--- config.mk ---
export PLATFORM = asap7
export DESIGN_NAME = chunked_adder_seq_flat
export DESIGN_NICKNAME = d
export VERILOG_FILES = /design/src/rtl/chunked_adder_seq_if.sv /design/src/rtl/chunked_adder_seq.sv /design/src/flat_wrapper.sv
export SDC_FILE = /design/constraint.sdc
export NUM_CORES = 1
export LEC_CHECK = 0
export ABC_CLOCK_PERIOD_IN_PS = 480
export BUFFER_PORTS_ARGS = -buffer_cell BUFx2_ASAP7_75t_R
export CORE_ASPECT_RATIO = 1.4
export CORE_MARGIN = 2
export CORE_UTILIZATION = 40
export CORNER = TC
export DETAILED_ROUTE_END_ITERATION = 8
export GPL_TIMING_DRIVEN = 0
export PLACE_DENSITY = 0.57
export SYNTH_ARGS = -nofsm -noshare
export SYNTH_HDL_FRONTEND = slang
export SYNTH_SLANG_ARGS = --single-unit
export TNS_END_PERCENT = 50
--- constraint.sdc ---
# times in ps, capacitances in fF
create_clock -name i_clk -period 480 [get_ports i_clk]
set_input_delay 96 -clock i_clk [delete_from_list [all_inputs] [get_ports i_clk]]
set_output_delay 96 -clock i_clk [all_outputs]
set_load 5 [all_outputs]
--- src/rtl/chunked_adder_seq_if.sv ---
// Operand/result handshake bundle for chunked_adder_seq.
// The requester drives the master side and the adder sits on the slave side.
interface chunked_adder_seq_if #(
    parameter int WIDTH = 16
);
    logic             i_valid;
    logic             o_ready;
    logic [WIDTH-1:0] i_a;
    logic [WIDTH-1:0] i_b;
    logic             i_cin;
    logic             i_sub;
    logic             o_valid;
    logic             i_ready;
    logic [WIDTH-1:0] o_sum;
    logic             o_cout;
    logic             o_ovf;

    modport master (
        output i_valid, i_a, i_b, i_cin, i_sub, i_ready,
        input  o_ready, o_valid, o_sum, o_cout, o_ovf
    );

    modport slave (
        input  i_valid, i_a, i_b, i_cin, i_sub, i_ready,
        output o_ready, o_valid, o_sum, o_cout, o_ovf
    );
endinterface

--- src/rtl/chunked_adder_seq.sv ---
// Multi-cycle WIDTH-bit adder/subtractor that ripples the carry through one
// CHUNK-bit slice per clock, with valid/ready handshakes on both sides.
module chunked_adder_seq #(
    parameter int WIDTH = 16,
    parameter int CHUNK = 4
) (
    input logic                i_clk,
    input logic                i_rst_n,
    chunked_adder_seq_if.slave bus
);
    localparam int NCHUNK = WIDTH / CHUNK;
    localparam int IDXW   = (NCHUNK > 1) ? $clog2(NCHUNK) : 1;
    localparam logic [IDXW-1:0]  LAST_IDX   = IDXW'(NCHUNK - 1);
    localparam logic [WIDTH-1:0] CHUNK_MASK = WIDTH'({CHUNK{1'b1}});

    typedef enum logic [1:0] {
        IDLE,
        RUN,
        DONE
    } state_t;

    state_t            state_q, state_d;
    logic [IDXW-1:0]   idx_q, idx_d;
    logic [WIDTH-1:0]  a_q, a_d;
    logic [WIDTH-1:0]  b_q, b_d;
    logic [WIDTH-1:0]  sum_q, sum_d;
    logic              carry_q, carry_d;
    logic              cout_q, cout_d;
    logic              ovf_q, ovf_d;
    logic              valid_q, valid_d;

    int                chunkBase;
    logic [CHUNK-1:0]  aChunk;
    logic [CHUNK-1:0]  bChunk;
    logic [CHUNK-1:0]  chunkSum;
    logic              chunkCout;
    logic              carryIntoMsb;

    // Shifts rather than variable part-selects keep the slice extraction width-clean.
    always_comb begin
        chunkBase = int'(idx_q) * CHUNK;
        aChunk    = CHUNK'(a_q >> chunkBase);
        bChunk    = CHUNK'(b_q >> chunkBase);
        {chunkCout, chunkSum} = {1'b0, aChunk} + {1'b0, bChunk} + {{CHUNK{1'b0}}, carry_q};
        carryIntoMsb = aChunk[CHUNK-1] ^ bChunk[CHUNK-1] ^ chunkSum[CHUNK-1];
    end

    always_comb begin
        state_d = state_q;
        idx_d   = idx_q;
        a_d     = a_q;
        b_d     = b_q;
        sum_d   = sum_q;
        carry_d = carry_q;
        cout_d  = cout_q;
        ovf_d   = ovf_q;
        valid_d = valid_q;

        unique case (state_q)
            IDLE: begin
                if (bus.i_valid) begin
                    a_d     = bus.i_a;
                    b_d     = bus.i_sub ? ~bus.i_b : bus.i_b;
                    carry_d = bus.i_sub | bus.i_cin;
                    idx_d   = '0;
                    state_d = RUN;
                end
            end
            RUN: begin
                sum_d   = (sum_q & ~(CHUNK_MASK << chunkBase)) | (WIDTH'(chunkSum) << chunkBase);
                carry_d = chunkCout;
                idx_d   = idx_q + 1'b1;
                if (idx_q == LAST_IDX) begin
                    cout_d  = chunkCout;
                    ovf_d   = carryIntoMsb ^ chunkCout;
                    valid_d = 1'b1;
                    state_d = DONE;
                end
            end
            DONE: begin
                if (bus.i_ready) begin
                    valid_d = 1'b0;
                    state_d = IDLE;
                end
            end
            default: begin
                valid_d = 1'b0;
                state_d = IDLE;
            end
        endcase
    end

    always_ff @(posedge i_clk or negedge i_rst_n) begin
        if (!i_rst_n) begin
            state_q <= IDLE;
            idx_q   <= '0;
            a_q     <= '0;
            b_q     <= '0;
            sum_q   <= '0;
            carry_q <= 1'b0;
            cout_q  <= 1'b0;
            ovf_q   <= 1'b0;
            valid_q <= 1'b0;
        end else begin
            state_q <= state_d;
            idx_q   <= idx_d;
            a_q     <= a_d;
            b_q     <= b_d;
            sum_q   <= sum_d;
            carry_q <= carry_d;
            cout_q  <= cout_d;
            ovf_q   <= ovf_d;
            valid_q <= valid_d;
        end
    end

    assign bus.o_ready = (state_q == IDLE);
    assign bus.o_valid = valid_q;
    assign bus.o_sum   = sum_q;
    assign bus.o_cout  = cout_q;
    assign bus.o_ovf   = ovf_q;
endmodule

--- src/flat_wrapper.sv ---
// flat-port wrapper written by rule: the top's interface ports become plain ports
module chunked_adder_seq_flat 
#(
    parameter int WIDTH = 16,
    parameter int CHUNK = 4
)
  (i_clk, i_rst_n, bus_i_valid, bus_i_a, bus_i_b, bus_i_cin, bus_i_sub, bus_i_ready, bus_o_ready, bus_o_valid, bus_o_sum, bus_o_cout, bus_o_ovf);
  chunked_adder_seq_if #(.WIDTH(WIDTH)) bus_i ();
  input logic i_clk;
  input logic i_rst_n;
  input wire logic [$bits(bus_i.i_valid)-1:0] bus_i_valid;
  input wire logic [$bits(bus_i.i_a)-1:0] bus_i_a;
  input wire logic [$bits(bus_i.i_b)-1:0] bus_i_b;
  input wire logic [$bits(bus_i.i_cin)-1:0] bus_i_cin;
  input wire logic [$bits(bus_i.i_sub)-1:0] bus_i_sub;
  input wire logic [$bits(bus_i.i_ready)-1:0] bus_i_ready;
  output wire logic [$bits(bus_i.o_ready)-1:0] bus_o_ready;
  output wire logic [$bits(bus_i.o_valid)-1:0] bus_o_valid;
  output wire logic [$bits(bus_i.o_sum)-1:0] bus_o_sum;
  output wire logic [$bits(bus_i.o_cout)-1:0] bus_o_cout;
  output wire logic [$bits(bus_i.o_ovf)-1:0] bus_o_ovf;
  assign bus_i.i_valid = bus_i_valid;
  assign bus_i.i_a = bus_i_a;
  assign bus_i.i_b = bus_i_b;
  assign bus_i.i_cin = bus_i_cin;
  assign bus_i.i_sub = bus_i_sub;
  assign bus_i.i_ready = bus_i_ready;
  assign bus_o_ready = bus_i.o_ready;
  assign bus_o_valid = bus_i.o_valid;
  assign bus_o_sum = bus_i.o_sum;
  assign bus_o_cout = bus_i.o_cout;
  assign bus_o_ovf = bus_i.o_ovf;
  chunked_adder_seq #(.WIDTH(WIDTH), .CHUNK(CHUNK)) u_core (.i_clk(i_clk), .i_rst_n(i_rst_n), .bus(bus_i));
endmodule
==> results.yml, run 1 <==
outcome:
  outcome: "complete, no violations"
power_and_ir_drop:
  power_frac_seq_pct: 27.7
  p_per_area_nw_per_um2: 17390
  p_total_uw: 1030
  pwr-share-clk_pct: 6.7
  p_sw_uw: 447.9
  netSwitchingFraction_pct: 43.47
  p_leak_uw: 0.03732
  ir_worst_vdd_mv: 5.842
  internal_power_uw: 582.4
  comb_power_share_pct: 65.6
die:
  start_util_pct: 40.89
  die-area_um2: 229.0
  die_w_um: 13.38
  io_pins: 58
  die_h_um: 17.13
  core-area_um2: 120.4
  rows: 48
sta:
  tightest_slew_ps: 254.8
  fmax_ghz: 2.224
  fin_crit_sh_pct: 93.67
  slew_viol_final: 0
  setup_tns_ps: 0
  finClkSkew_ps: 4.883
  finalCriticalPeriod_ps: 449.6
  setup_viol: 0
  holdWs_ps: 50.33
  max-slew-margin-rel_pct: 20.37
  hold_violations: 0
  rsz0062_at_grt: "no"
worst_setup_path:
  path_cells: "BUFx12f > BUFx12f > BUFx2 > NAND2x1 > OA211x2 > AO21x1 > FAx1 > FAx1 > AO21x1"
  reg2reg_depth: 9
  r2r-end: "u_core.bus.o_sum[13]$_DFFE_PN0P_"
  reg2reg_from: "u_core.idx_q[0]$_DFFE_PN0P_"
  worstSetupEndpointType: "register"
  critical_path.max_fanout: 10
  crit_arrival_ps: 505
  r2r_setup_slack_ps: 30
  cp_slowest_cell: "FAx1"
  startpoint_type: "register"
  required_ps: 535
  crit_end: "u_core.bus.o_sum[13]$_DFFE_PN0P_"
  crit_start: "u_core.idx_q[0]$_DFFE_PN0P_"
  slowest_delay_ps: 121
  critPathKind: "reg2reg"
global_route:
  track_usage_pct: 5.474
  grt_pass1_vias: 3143
  grt_max_degree: 57
  grt_pass1_wl_um: 1629
  grt-ovfl-total: 0
cells_and_area:
  fin_area_um2: 59.27
  fin_nets: 489
  drive_gt1_share_pct: 40.67
  num_antenna_cells: 0
  syn2layout_area_growth_pct: 20.41
synthesis:
  syn_area_per_cell_um2: 0.1487
  ys_ff_latch: 56
  synthTopCellsByArea: "DFFASRHQNx1 (43%), NAND2x1 (5.7%), AO21x1 (5.5%), AND2x2 (5.0%), OA21x2 (3.9%)"
  synth.top_cell.area_share_pct: 43.13
  synth_common_cells: "DFFASRHQNx1 (56), INVx1 (33), NAND2x1 (32)"
  yosys_most_used_dff: "DFFASRHQNx1"
  yosysUniqueCellTypes: 37
  ys.warnings.count: 1
  synth.largest_area_cell: "DFFASRHQNx1"
  synthCells: 331
  async_reset_ff_share_pct: 100.0
  yosysSeqAreaShare_pct: 43.13
  synth_most_common_cell: "DFFASRHQNx1"
  syn-cell-area_um2: 49.22
min_path:
  min_path_type: "in2reg"
placement:
  place_area_um2: 58.51
  dp_hpwl_um: 804.2
  io_buffer_count: 56
  gp_congestion: 0.5528
detailed_routing:
  vias: 3195
  drtIter0Drc: 112
  ant_nets: 0
  routed.top_layer: "M5"
  avgViaCountPerCell: 5.852
  wl_m4_um: 75
  wl_um: 1017
  drc: 0
  wl_m3_um: 516
  wl_per_cell_um: 1.863
  dr.pass1.iters: 3
  wl_m2_um: 385
clocking:
  postCtsSetupBuffers: 0
  clk_path_buf_depth: 2
  cts_max_level: 2
  tritoncts: "built"
  clk_latency_ps: 61
  cts_buffers: 5
  post_cts_resized: 0
  cts_hold_buf: 0
  cts-root-buf: "BUFx4"
  clock_sinks: 56
  clkTransAtPathRegs_ps: 32
flow_run:
  max-cap-violations: 0
[power by group through the flow]
stage	registers (µW)	logic (µW)	clock network [µW]
detailed placement	291	682	0
global route	290	713	74.8
CTS	286	684	70.9
global placement	291	679	0
finish	285	676	69.0
floorplan	284	581	0
[cells in the final DEF (no fill, tap or decap), types with 2 or more instances in the layout]
master       count
FAx1             2
AO21x2           2
BUFx2           72
XOR2x2           9
DFFASRHQNx1     56
AND2x2          28
OA21x2          19
AO211x2          8
AOI211x1         8
AND3x1           3
NOR2x1          18
AND4x1           4
BUFx4            5
BUFx12f          3
OAI21x1          4
OA211x2          9
AO21x1          31
INVx1           33
NAND2x1         32
AOI21x1          4
OR3x1            7
TIEHIx1         56
OR2x2            6
XNOR2x2         10
OR4x1            7
[area by class of cell]
| class | instances | area [µm²] |
|---|---|---|
| flip-flops and latches | 56 | 21.23 |
| plain buffers | 20 | 2.158 |
| repair buffers | 56 | 4.082 |
| inverters | 35 | 1.604 |
| well taps | 96 | 2.799 |
| tie cells | 56 | 2.449 |
| fillers | 646 | 61.10 |
| clock inverters | 1 | 0.1021 |
| multi-input cells | 219 | 24.19 |
| clock buffers | 7 | 0.6561 |
[per-stage QoR]
step           worst slack (ps)  instances  utilization, %
3_3_place_gp              30.50        538           48.61
4_1_cts                   22.20        546           49.24
6_report                  30.41        546           49.24
2_1_floorplan             72.43        386               -
3_5_place_dp              28.97        538           48.61
5_1_grt                   8.752        546           49.24
[worst min path at each step]
stage	startpoint	cells after the start	end	slack, ps
floorplan	u_core.b_q[13]$_DFFE_PN0P_	1	u_core.b_q[13]$_DFFE_PN0P_	64
global placement	u_core.b_q[6]$_DFFE_PN0P_	1	u_core.b_q[6]$_DFFE_PN0P_	66
detailed placement	u_core.b_q[6]$_DFFE_PN0P_	1	u_core.b_q[6]$_DFFE_PN0P_	67
CTS	bus_i_a[8]	2	u_core.a_q[8]$_DFFE_PN0P_	49
global route	bus_i_a[8]	2	u_core.a_q[8]$_DFFE_PN0P_	45
finish	bus_i_a[11]	2	u_core.a_q[11]$_DFFE_PN0P_	50
[worst max-delay path: cells and delay by family, from the launching register on]
kind	cells	cell delay [ps]
adders and majority gates	2	175
AOI/OAI and AO/OA	3	106
buffers and inverters	3	79
DFF	1	72
and+or+nand+nor	1	12
[kinds of logic (layout without fill, tap and decap cells)]
logic type | after synthesis | after routing | synth area share [%]
AO/OA/AOI/OAI | 90 | 90 | 22.36
AND/OR/NAND/NOR | 107 | 107 | 19.49
XOR/XNOR | 19 | 19 | 6.191
flip-flops | 56 | 56 | 43.13
other | 1 | 56 | 0.08886
buffers and inverters | 55 | 119 | 7.642
adder cells (fa/ha/maj) | 3 | 3 | 1.096
[metal layers]
layer,GRT usage (%),up-vias
M7,0,-
M6,0,0
M5,1.787,0
M4,2.131,31
M3,11.46,131
M2,11.15,1766
M1,-,1267
[registers in the layout, summed over array words and instances, names as in the netlist, 2 cells and up]
register	flops
u_core.state_q	2
u_core.b_q	16
u_core.idx_q	2
u_core.bus.o_sum	16
u_core.a_q	16
Power figures use the tool's default switching activity.
==> run 2, diff against run 1 <==
--- a/config.mk
+++ b/config.mk
@@ -5,7 +5,7 @@
 export SDC_FILE = /design/constraint.sdc
 export NUM_CORES = 1
 export LEC_CHECK = 0
-export ABC_CLOCK_PERIOD_IN_PS = 480
+export ABC_CLOCK_PERIOD_IN_PS = 360
 export BUFFER_PORTS_ARGS = -buffer_cell BUFx2_ASAP7_75t_R
 export CORE_ASPECT_RATIO = 1.4
 export CORE_MARGIN = 2
@@ -13,7 +13,7 @@
 export CORNER = TC
 export DETAILED_ROUTE_END_ITERATION = 8
 export GPL_TIMING_DRIVEN = 0
-export PLACE_DENSITY = 0.57
+export PLACE_DENSITY = 0.59
 export SYNTH_ARGS = -nofsm -noshare
 export SYNTH_HDL_FRONTEND = slang
 export SYNTH_SLANG_ARGS = --single-unit
==> constraint.sdc (replaced) <==
# times in ps, capacitances in fF
create_clock -name i_clk -period 360 [get_ports i_clk]
set_input_delay 72 -clock i_clk [delete_from_list [all_inputs] [get_ports i_clk]]
set_output_delay 72 -clock i_clk [all_outputs]
set_load 5 [all_outputs]
==> run 2 against run 1 <==
Effect of this change:
- the flow now finishes with violations (negative setup slack)
- hold slack lost 25 ps
- routed wire length shrank 0.39%
- cell count grew 1.8%
- register-to-register slack lost 40 ps
- die area is the same
- first-iteration DRC count shrank 41%
- clock-buffer cell count is the same
- global-route usage shrank 0.079 points
- via count grew 0.91%
- clock skew shrank 0.33 ps
- critical endpoint is now u_core.bus.o_sum[15]$_DFFE_PN0P_
- largest cell class unchanged
==> results.yml, run 2 (same netlist as run 1, synthesis figures left out) <==
outcome:
  outcome: "finished with violations"
  failed_checks: "negative setup slack"
sta:
  max-slew-margin-rel_pct: 23.01
  finalCriticalPeriod_ps: 369.2
  finClkSkew_ps: 4.552
  slew_viol_final: 0
  setup_ws_ps: -9.177
  holdWs_ps: 25.38
  setup_viol: 6
  tightest_slew_ps: 246.4
  rsz0062_at_grt: "yes"
  hold_violations: 0
  fmax_ghz: 2.709
  fin_crit_sh_pct: 102.5
placement:
  io_buffer_count: 56
  gp_congestion: 0.5611
  place_area_um2: 58.67
  pre_cts_ws_ps: -70.72
  dp_hpwl_um: 806.8
  dp_cells: 538
worst_setup_path:
  critPathBufInv: 4
  cp_slowest_cell: "DFFASRHQNx1"
  reg2reg_from: "u_core.idx_q[0]$_DFFE_PN0P_"
  worstSetupEndpointType: "register"
  cpMostUsedCell: "OA211x2"
  required_ps: 418
  startpoint_type: "register"
  critPathTopFamily: "compound AO/OA/AOI/OAI gates"
  crit_start: "u_core.idx_q[0]$_DFFE_PN0P_"
  path_cells: "BUFx12 > BUFx12f > NAND2x2 > OA211x2 > AO21x1 > FAx1 > BUFx3 > INVx2 > OR3x1 > AND4x2 > OR4x1 > OA211x2"
  crit_arrival_ps: 427
  slowest_delay_ps: 64
  critical_path.max_fanout: 6
  critPathKind: "reg2reg"
die:
  die_w_um: 13.38
  rows: 48
  io_pins: 58
  die_h_um: 17.13
  core-area_um2: 120.4
  start_util_pct: 40.89
  die-area_um2: 229.0
cells_and_area:
  final_common_cell: "BUFx2"
  syn2layout_area_growth_pct: 22.93
  num_antenna_cells: 0
  drive_gt1_share_pct: 42.83
  fin_nets: 499
  layout.cells.non_filler: 556
  fin_area_um2: 60.51
  layout.cells.most_common_list: "BUFx2 (69), DFFASRHQNx1 (56), TIEHIx1 (56)"
min_path:
  worstHoldStart: "bus_i_a[1]"
  min_path_type: "in2reg"
clocking:
  clk_path_buf_depth: 2
  cts_max_level: 2
  cts_hold_buf: 0
  clock_sinks: 56
  clkTransAtPathRegs_ps: 32
  clk_latency_ps: 61
  cts-root-buf: "BUFx4"
  cts_buffers: 5
  tritoncts: "built"
global_route:
  grt_pass1_vias: 3040
  track_usage_pct: 5.395
  grt_pass1_wl_um: 1611
  grt_max_degree: 57
  grt-ovfl-total: 0
detailed_routing:
  dr.pass1.iters: 4
  avgViaCountPerCell: 5.799
  wl_um: 1013
  ant_nets: 0
  vias: 3224
  wl_per_cell_um: 1.822
  drtIter0Drc: 66
  drc: 0
power_and_ir_drop:
  p_per_area_nw_per_um2: 23860
  p_leak_uw: 0.03898
  ir_worst_vdd_mv: 6.888
flow_run:
  max-cap-violations: 0
[run 2: metal layers]
metal  vias to the layer above  GRT usage, %  wire [µm]
M7                           -             0          0
M6                           0             0          0
M5                           0         1.873         42
M4                          31         2.320         88
M3                         137         11.10        507
M2                        1769         10.95        374
M1                        1287             -          -
[run 2: power breakdown]
| part | internal [µW] | switching [µW] |
|---|---|---|
| Clock | 41.0 | 59.7 |
| Sequential | 321 | 60.7 |
| Combinational | 468 | 493 |
| Total | 830 | 613 |
[run 2: repair_timing]
action	CTS	global route
gates cloned	1	0
pin swaps	7	7
endpoints found under the setup margin	17	10
setup buffers	10	1
gates resized for setup	9	2
[run 2: final timing paths]
path / depth (start not counted) / slack [ps] / endpoint
worst min-delay path: 2 / 25 / u_core.a_q[1]$_DFFE_PN0P_
worst max-delay path: 12 / -9 / u_core.bus.o_sum[15]$_DFFE_PN0P_
worst max register to register: 12 / -9 / u_core.bus.o_sum[15]$_DFFE_PN0P_
min in group asynchronous: 1 / 57 / u_core.bus.o_sum[2]$_DFFE_PN0P_
max in group asynchronous: 1 / 255 / u_core.a_q[2]$_DFFE_PN0P_
worst min register to register: 1 / 65 / u_core.b_q[5]$_DFFE_PN0P_
[run 2: cell type report]
cell class | count | area [µm²]
Fill cell | 690 | 59.87
Multi-Input combinational cell | 219 | 24.32
Sequential cell | 56 | 21.23
Timing Repair Buffer | 68 | 5.190
Tap cell | 96 | 2.799
Tie cell | 56 | 2.449
Buffer | 18 | 2.012
Inverter | 35 | 1.648
Clock buffer | 7 | 0.7873
Clock inverter | 1 | 0.07290
[run 2: per-stage QoR]
step | TNS [ps] | util (%) | power [µW]
floorplan | -168.1 | - | 1160
global placement | -717.5 | 48.74 | 1299
detailed placement | -735.3 | 48.74 | 1304
CTS | -59.18 | 50.13 | 1451
global route | -101.5 | 50.27 | 1502
finish | -39.07 | 50.27 | 1444
==> run 3, diff against run 2 <==
--- a/config.mk
+++ b/config.mk
@@ -5,7 +5,7 @@
 export SDC_FILE = /design/constraint.sdc
 export NUM_CORES = 1
 export LEC_CHECK = 0
-export ABC_CLOCK_PERIOD_IN_PS = 360
+export ABC_CLOCK_PERIOD_IN_PS = 370
 export BUFFER_PORTS_ARGS = -buffer_cell BUFx2_ASAP7_75t_R
 export CORE_ASPECT_RATIO = 1.4
 export CORE_MARGIN = 2
@@ -13,7 +13,7 @@
 export CORNER = TC
 export DETAILED_ROUTE_END_ITERATION = 8
 export GPL_TIMING_DRIVEN = 0
-export PLACE_DENSITY = 0.59
+export PLACE_DENSITY = 0.57
 export SYNTH_ARGS = -nofsm -noshare
 export SYNTH_HDL_FRONTEND = slang
 export SYNTH_SLANG_ARGS = --single-unit
==> constraint.sdc (replaced) <==
# times in ps, capacitances in fF
create_clock -name i_clk -period 370 [get_ports i_clk]
set_input_delay 74 -clock i_clk [delete_from_list [all_inputs] [get_ports i_clk]]
set_output_delay 74 -clock i_clk [all_outputs]
set_load 5 [all_outputs]
==> run 3 against run 2 <==
Effect of this change:
- the run still ends with negative setup slack unresolved
- core utilization grew 0.57 points
- power shrank 0.87%
- non-clock buffer count grew 7
==> results.yml, run 3 (same netlist as run 1, synthesis figures left out) <==
outcome:
  outcome: "finished with violations"
  failed_checks: "negative setup slack"
sta:
  max-slew-margin-rel_pct: 22.35
  fin_crit_sh_pct: 100.8
  tightest_slew_ps: 248.5
  finClkSkew_ps: 4.516
  holdWs_ps: 28.02
  hold_violations: 0
  setup_ws_ps: -3.083
  finalCriticalPeriod_ps: 373.1
  rsz0062_at_grt: "yes"
  slew_viol_final: 0
  fmax_ghz: 2.680
  setup_viol: 1
cells_and_area:
  final_common_cell: "BUFx2"
  drive_gt1_share_pct: 43.47
  num_antenna_cells: 0
  fin_nets: 506
  syn2layout_area_growth_pct: 24.32
  layout.cells.non_filler: 563
  layout.cells.most_common_list: "BUFx2 (69), DFFASRHQNx1 (56), TIEHIx1 (56)"
  num-fill-cells: 673
  register_area_um2: 21.23
  multiInputGateArea_um2: 24.26
  fin_util_pct: 50.84
die:
  rows: 48
  core-area_um2: 120.4
  die-area_um2: 229.0
  start_util_pct: 40.89
  die_h_um: 17.13
  io_pins: 58
  die_w_um: 13.38
clocking:
  clkTransAtPathRegs_ps: 33
  clk_latency_ps: 60
  cts_buffers: 5
  clock_sinks: 56
  cts-root-buf: "BUFx4"
  clk_path_buf_depth: 2
  cts_max_level: 2
  tritoncts: "built"
worst_setup_path:
  critical_path.max_fanout: 5
  worstSetupEndpointType: "register"
  critPathTopFamily: "compound AO/OA/AOI/OAI gates"
  crit_start: "u_core.idx_q[0]$_DFFE_PN0P_"
  critPathKind: "reg2reg"
  cpMostUsedCell: "OA211x2"
  startpoint_type: "register"
  required_ps: 426
  reg2reg_from: "u_core.idx_q[0]$_DFFE_PN0P_"
  cp_slowest_cell: "DFFASRHQNx1"
  slowest_delay_ps: 65
  critPathBufInv: 4
  crit_arrival_ps: 429
  path_cells: "BUFx12 > BUFx12f > NAND2x1 > OA211x2 > AO21x1 > FAx1 > BUFx3 > INVx2 > OR3x1 > AND4x2 > OR4x1 > OA211x2"
global_route:
  grt_max_degree: 57
  grt-ovfl-total: 0
  grt_pass1_wl_um: 1660
  track_usage_pct: 5.565
  grt_pass1_vias: 3156
power_and_ir_drop:
  comb_power_share_pct: 66.7
  pwr-share-clk_pct: 7.4
  p_sw_uw: 604.0
  internal_power_uw: 826.9
  power_frac_seq_pct: 25.9
  netSwitchingFraction_pct: 42.21
  p_leak_uw: 0.03988
  p_per_area_nw_per_um2: 23390
  ir_worst_vdd_mv: 6.467
detailed_routing:
  ant_nets: 0
  drc: 0
  vias: 3289
  dr.pass1.iters: 4
  wl_m2_um: 402
  wl_um: 1049
  avgViaCountPerCell: 5.842
  wl_m3_um: 538
  drtIter0Drc: 68
  wl_m4_um: 70
  wl_per_cell_um: 1.863
placement:
  io_buffer_count: 56
  dp_cells: 538
  dp_hpwl_um: 813.4
  gp_congestion: 0.5515
min_path:
  worstHoldStart: "bus_i_a[10]"
  min_path_type: "in2reg"
flow_run:
  max-cap-violations: 0
[run 3: cell count changes in the layout (fill, tap and decap cells not counted)]
cell,change
BUFx3,+6
BUFx8,+1
INVx3,-1
INVx6,+1
NAND2x1,+1
NAND2x2,-1
[run 3: power groups by stage]
stage	combinational, µW	clock (µW)	sequential, µW
floorplan	761	0	368
global placement	889	0	376
detailed placement	894	0	377
CTS	946	109	371
global route	1000	113	376
finish	954	107	370
[run 3: worst paths after layout]
kind                                                         end  slack (ps)  cells after the start
worst max-delay path            u_core.bus.o_sum[15]$_DFFE_PN0P_          -3                     12
worst min-delay path                  u_core.a_q[10]$_DFFE_PN0P_          28                      2
worst max register to register  u_core.bus.o_sum[15]$_DFFE_PN0P_          -3                     12
worst min register to register         u_core.b_q[5]$_DFFE_PN0P_          66                      1
max in group asynchronous             u_core.a_q[13]$_DFFE_PN0P_         261                      1
min in group asynchronous        u_core.bus.o_sum[5]$_DFFE_PN0P_          61                      1
[run 3: through the flow]
step           worst slack (ps)  setup TNS [ps]  power, µW  instance area [µm²]
2_1_floorplan            -17.19          -87.99       1129                51.79
3_3_place_gp             -60.29          -571.1       1266                58.67
3_5_place_dp             -62.77          -613.4       1271                58.67
4_1_cts                 -0.9628         -0.9628       1425                60.57
5_1_grt                  -12.90          -49.01       1492                61.19
6_report                 -3.083          -3.083       1431                61.19
[run 3: layout make-up]
| class | count | area share [%] |
|---|---|---|
| timing repair buffer | 75 | 9.483 |
| clock inverter | 1 | 0.1906 |
| tie | 56 | 4.003 |
| clock buffer | 7 | 1.453 |
| sequential | 56 | 34.69 |
| tap | 96 | 4.575 |
| inverter | 35 | 2.692 |
| multi-input combinational | 219 | 39.65 |
| buffer | 18 | 3.264 |
[run 3: timing repair]
| item | 4_1_cts | 5_1_grt |
|---|---|---|
| gates cloned | 1 | 0 |
| setup buffers | 12 | 6 |
| hold buffers | 0 | 0 |
| pin swaps | 3 | 4 |
| endpoints found under the setup margin | 17 | 6 |
| resized for setup | 6 | 3 |
[run 3: per-layer routing]
layer	global-route usage (%)	share of wire, %	vias up
M4	1.873	6.7	28
M1	-	-	1301
M7	0	0	-
M5	1.718	3.6	0
M2	11.71	38	1845
M6	0	0	0
M3	11.64	51	115
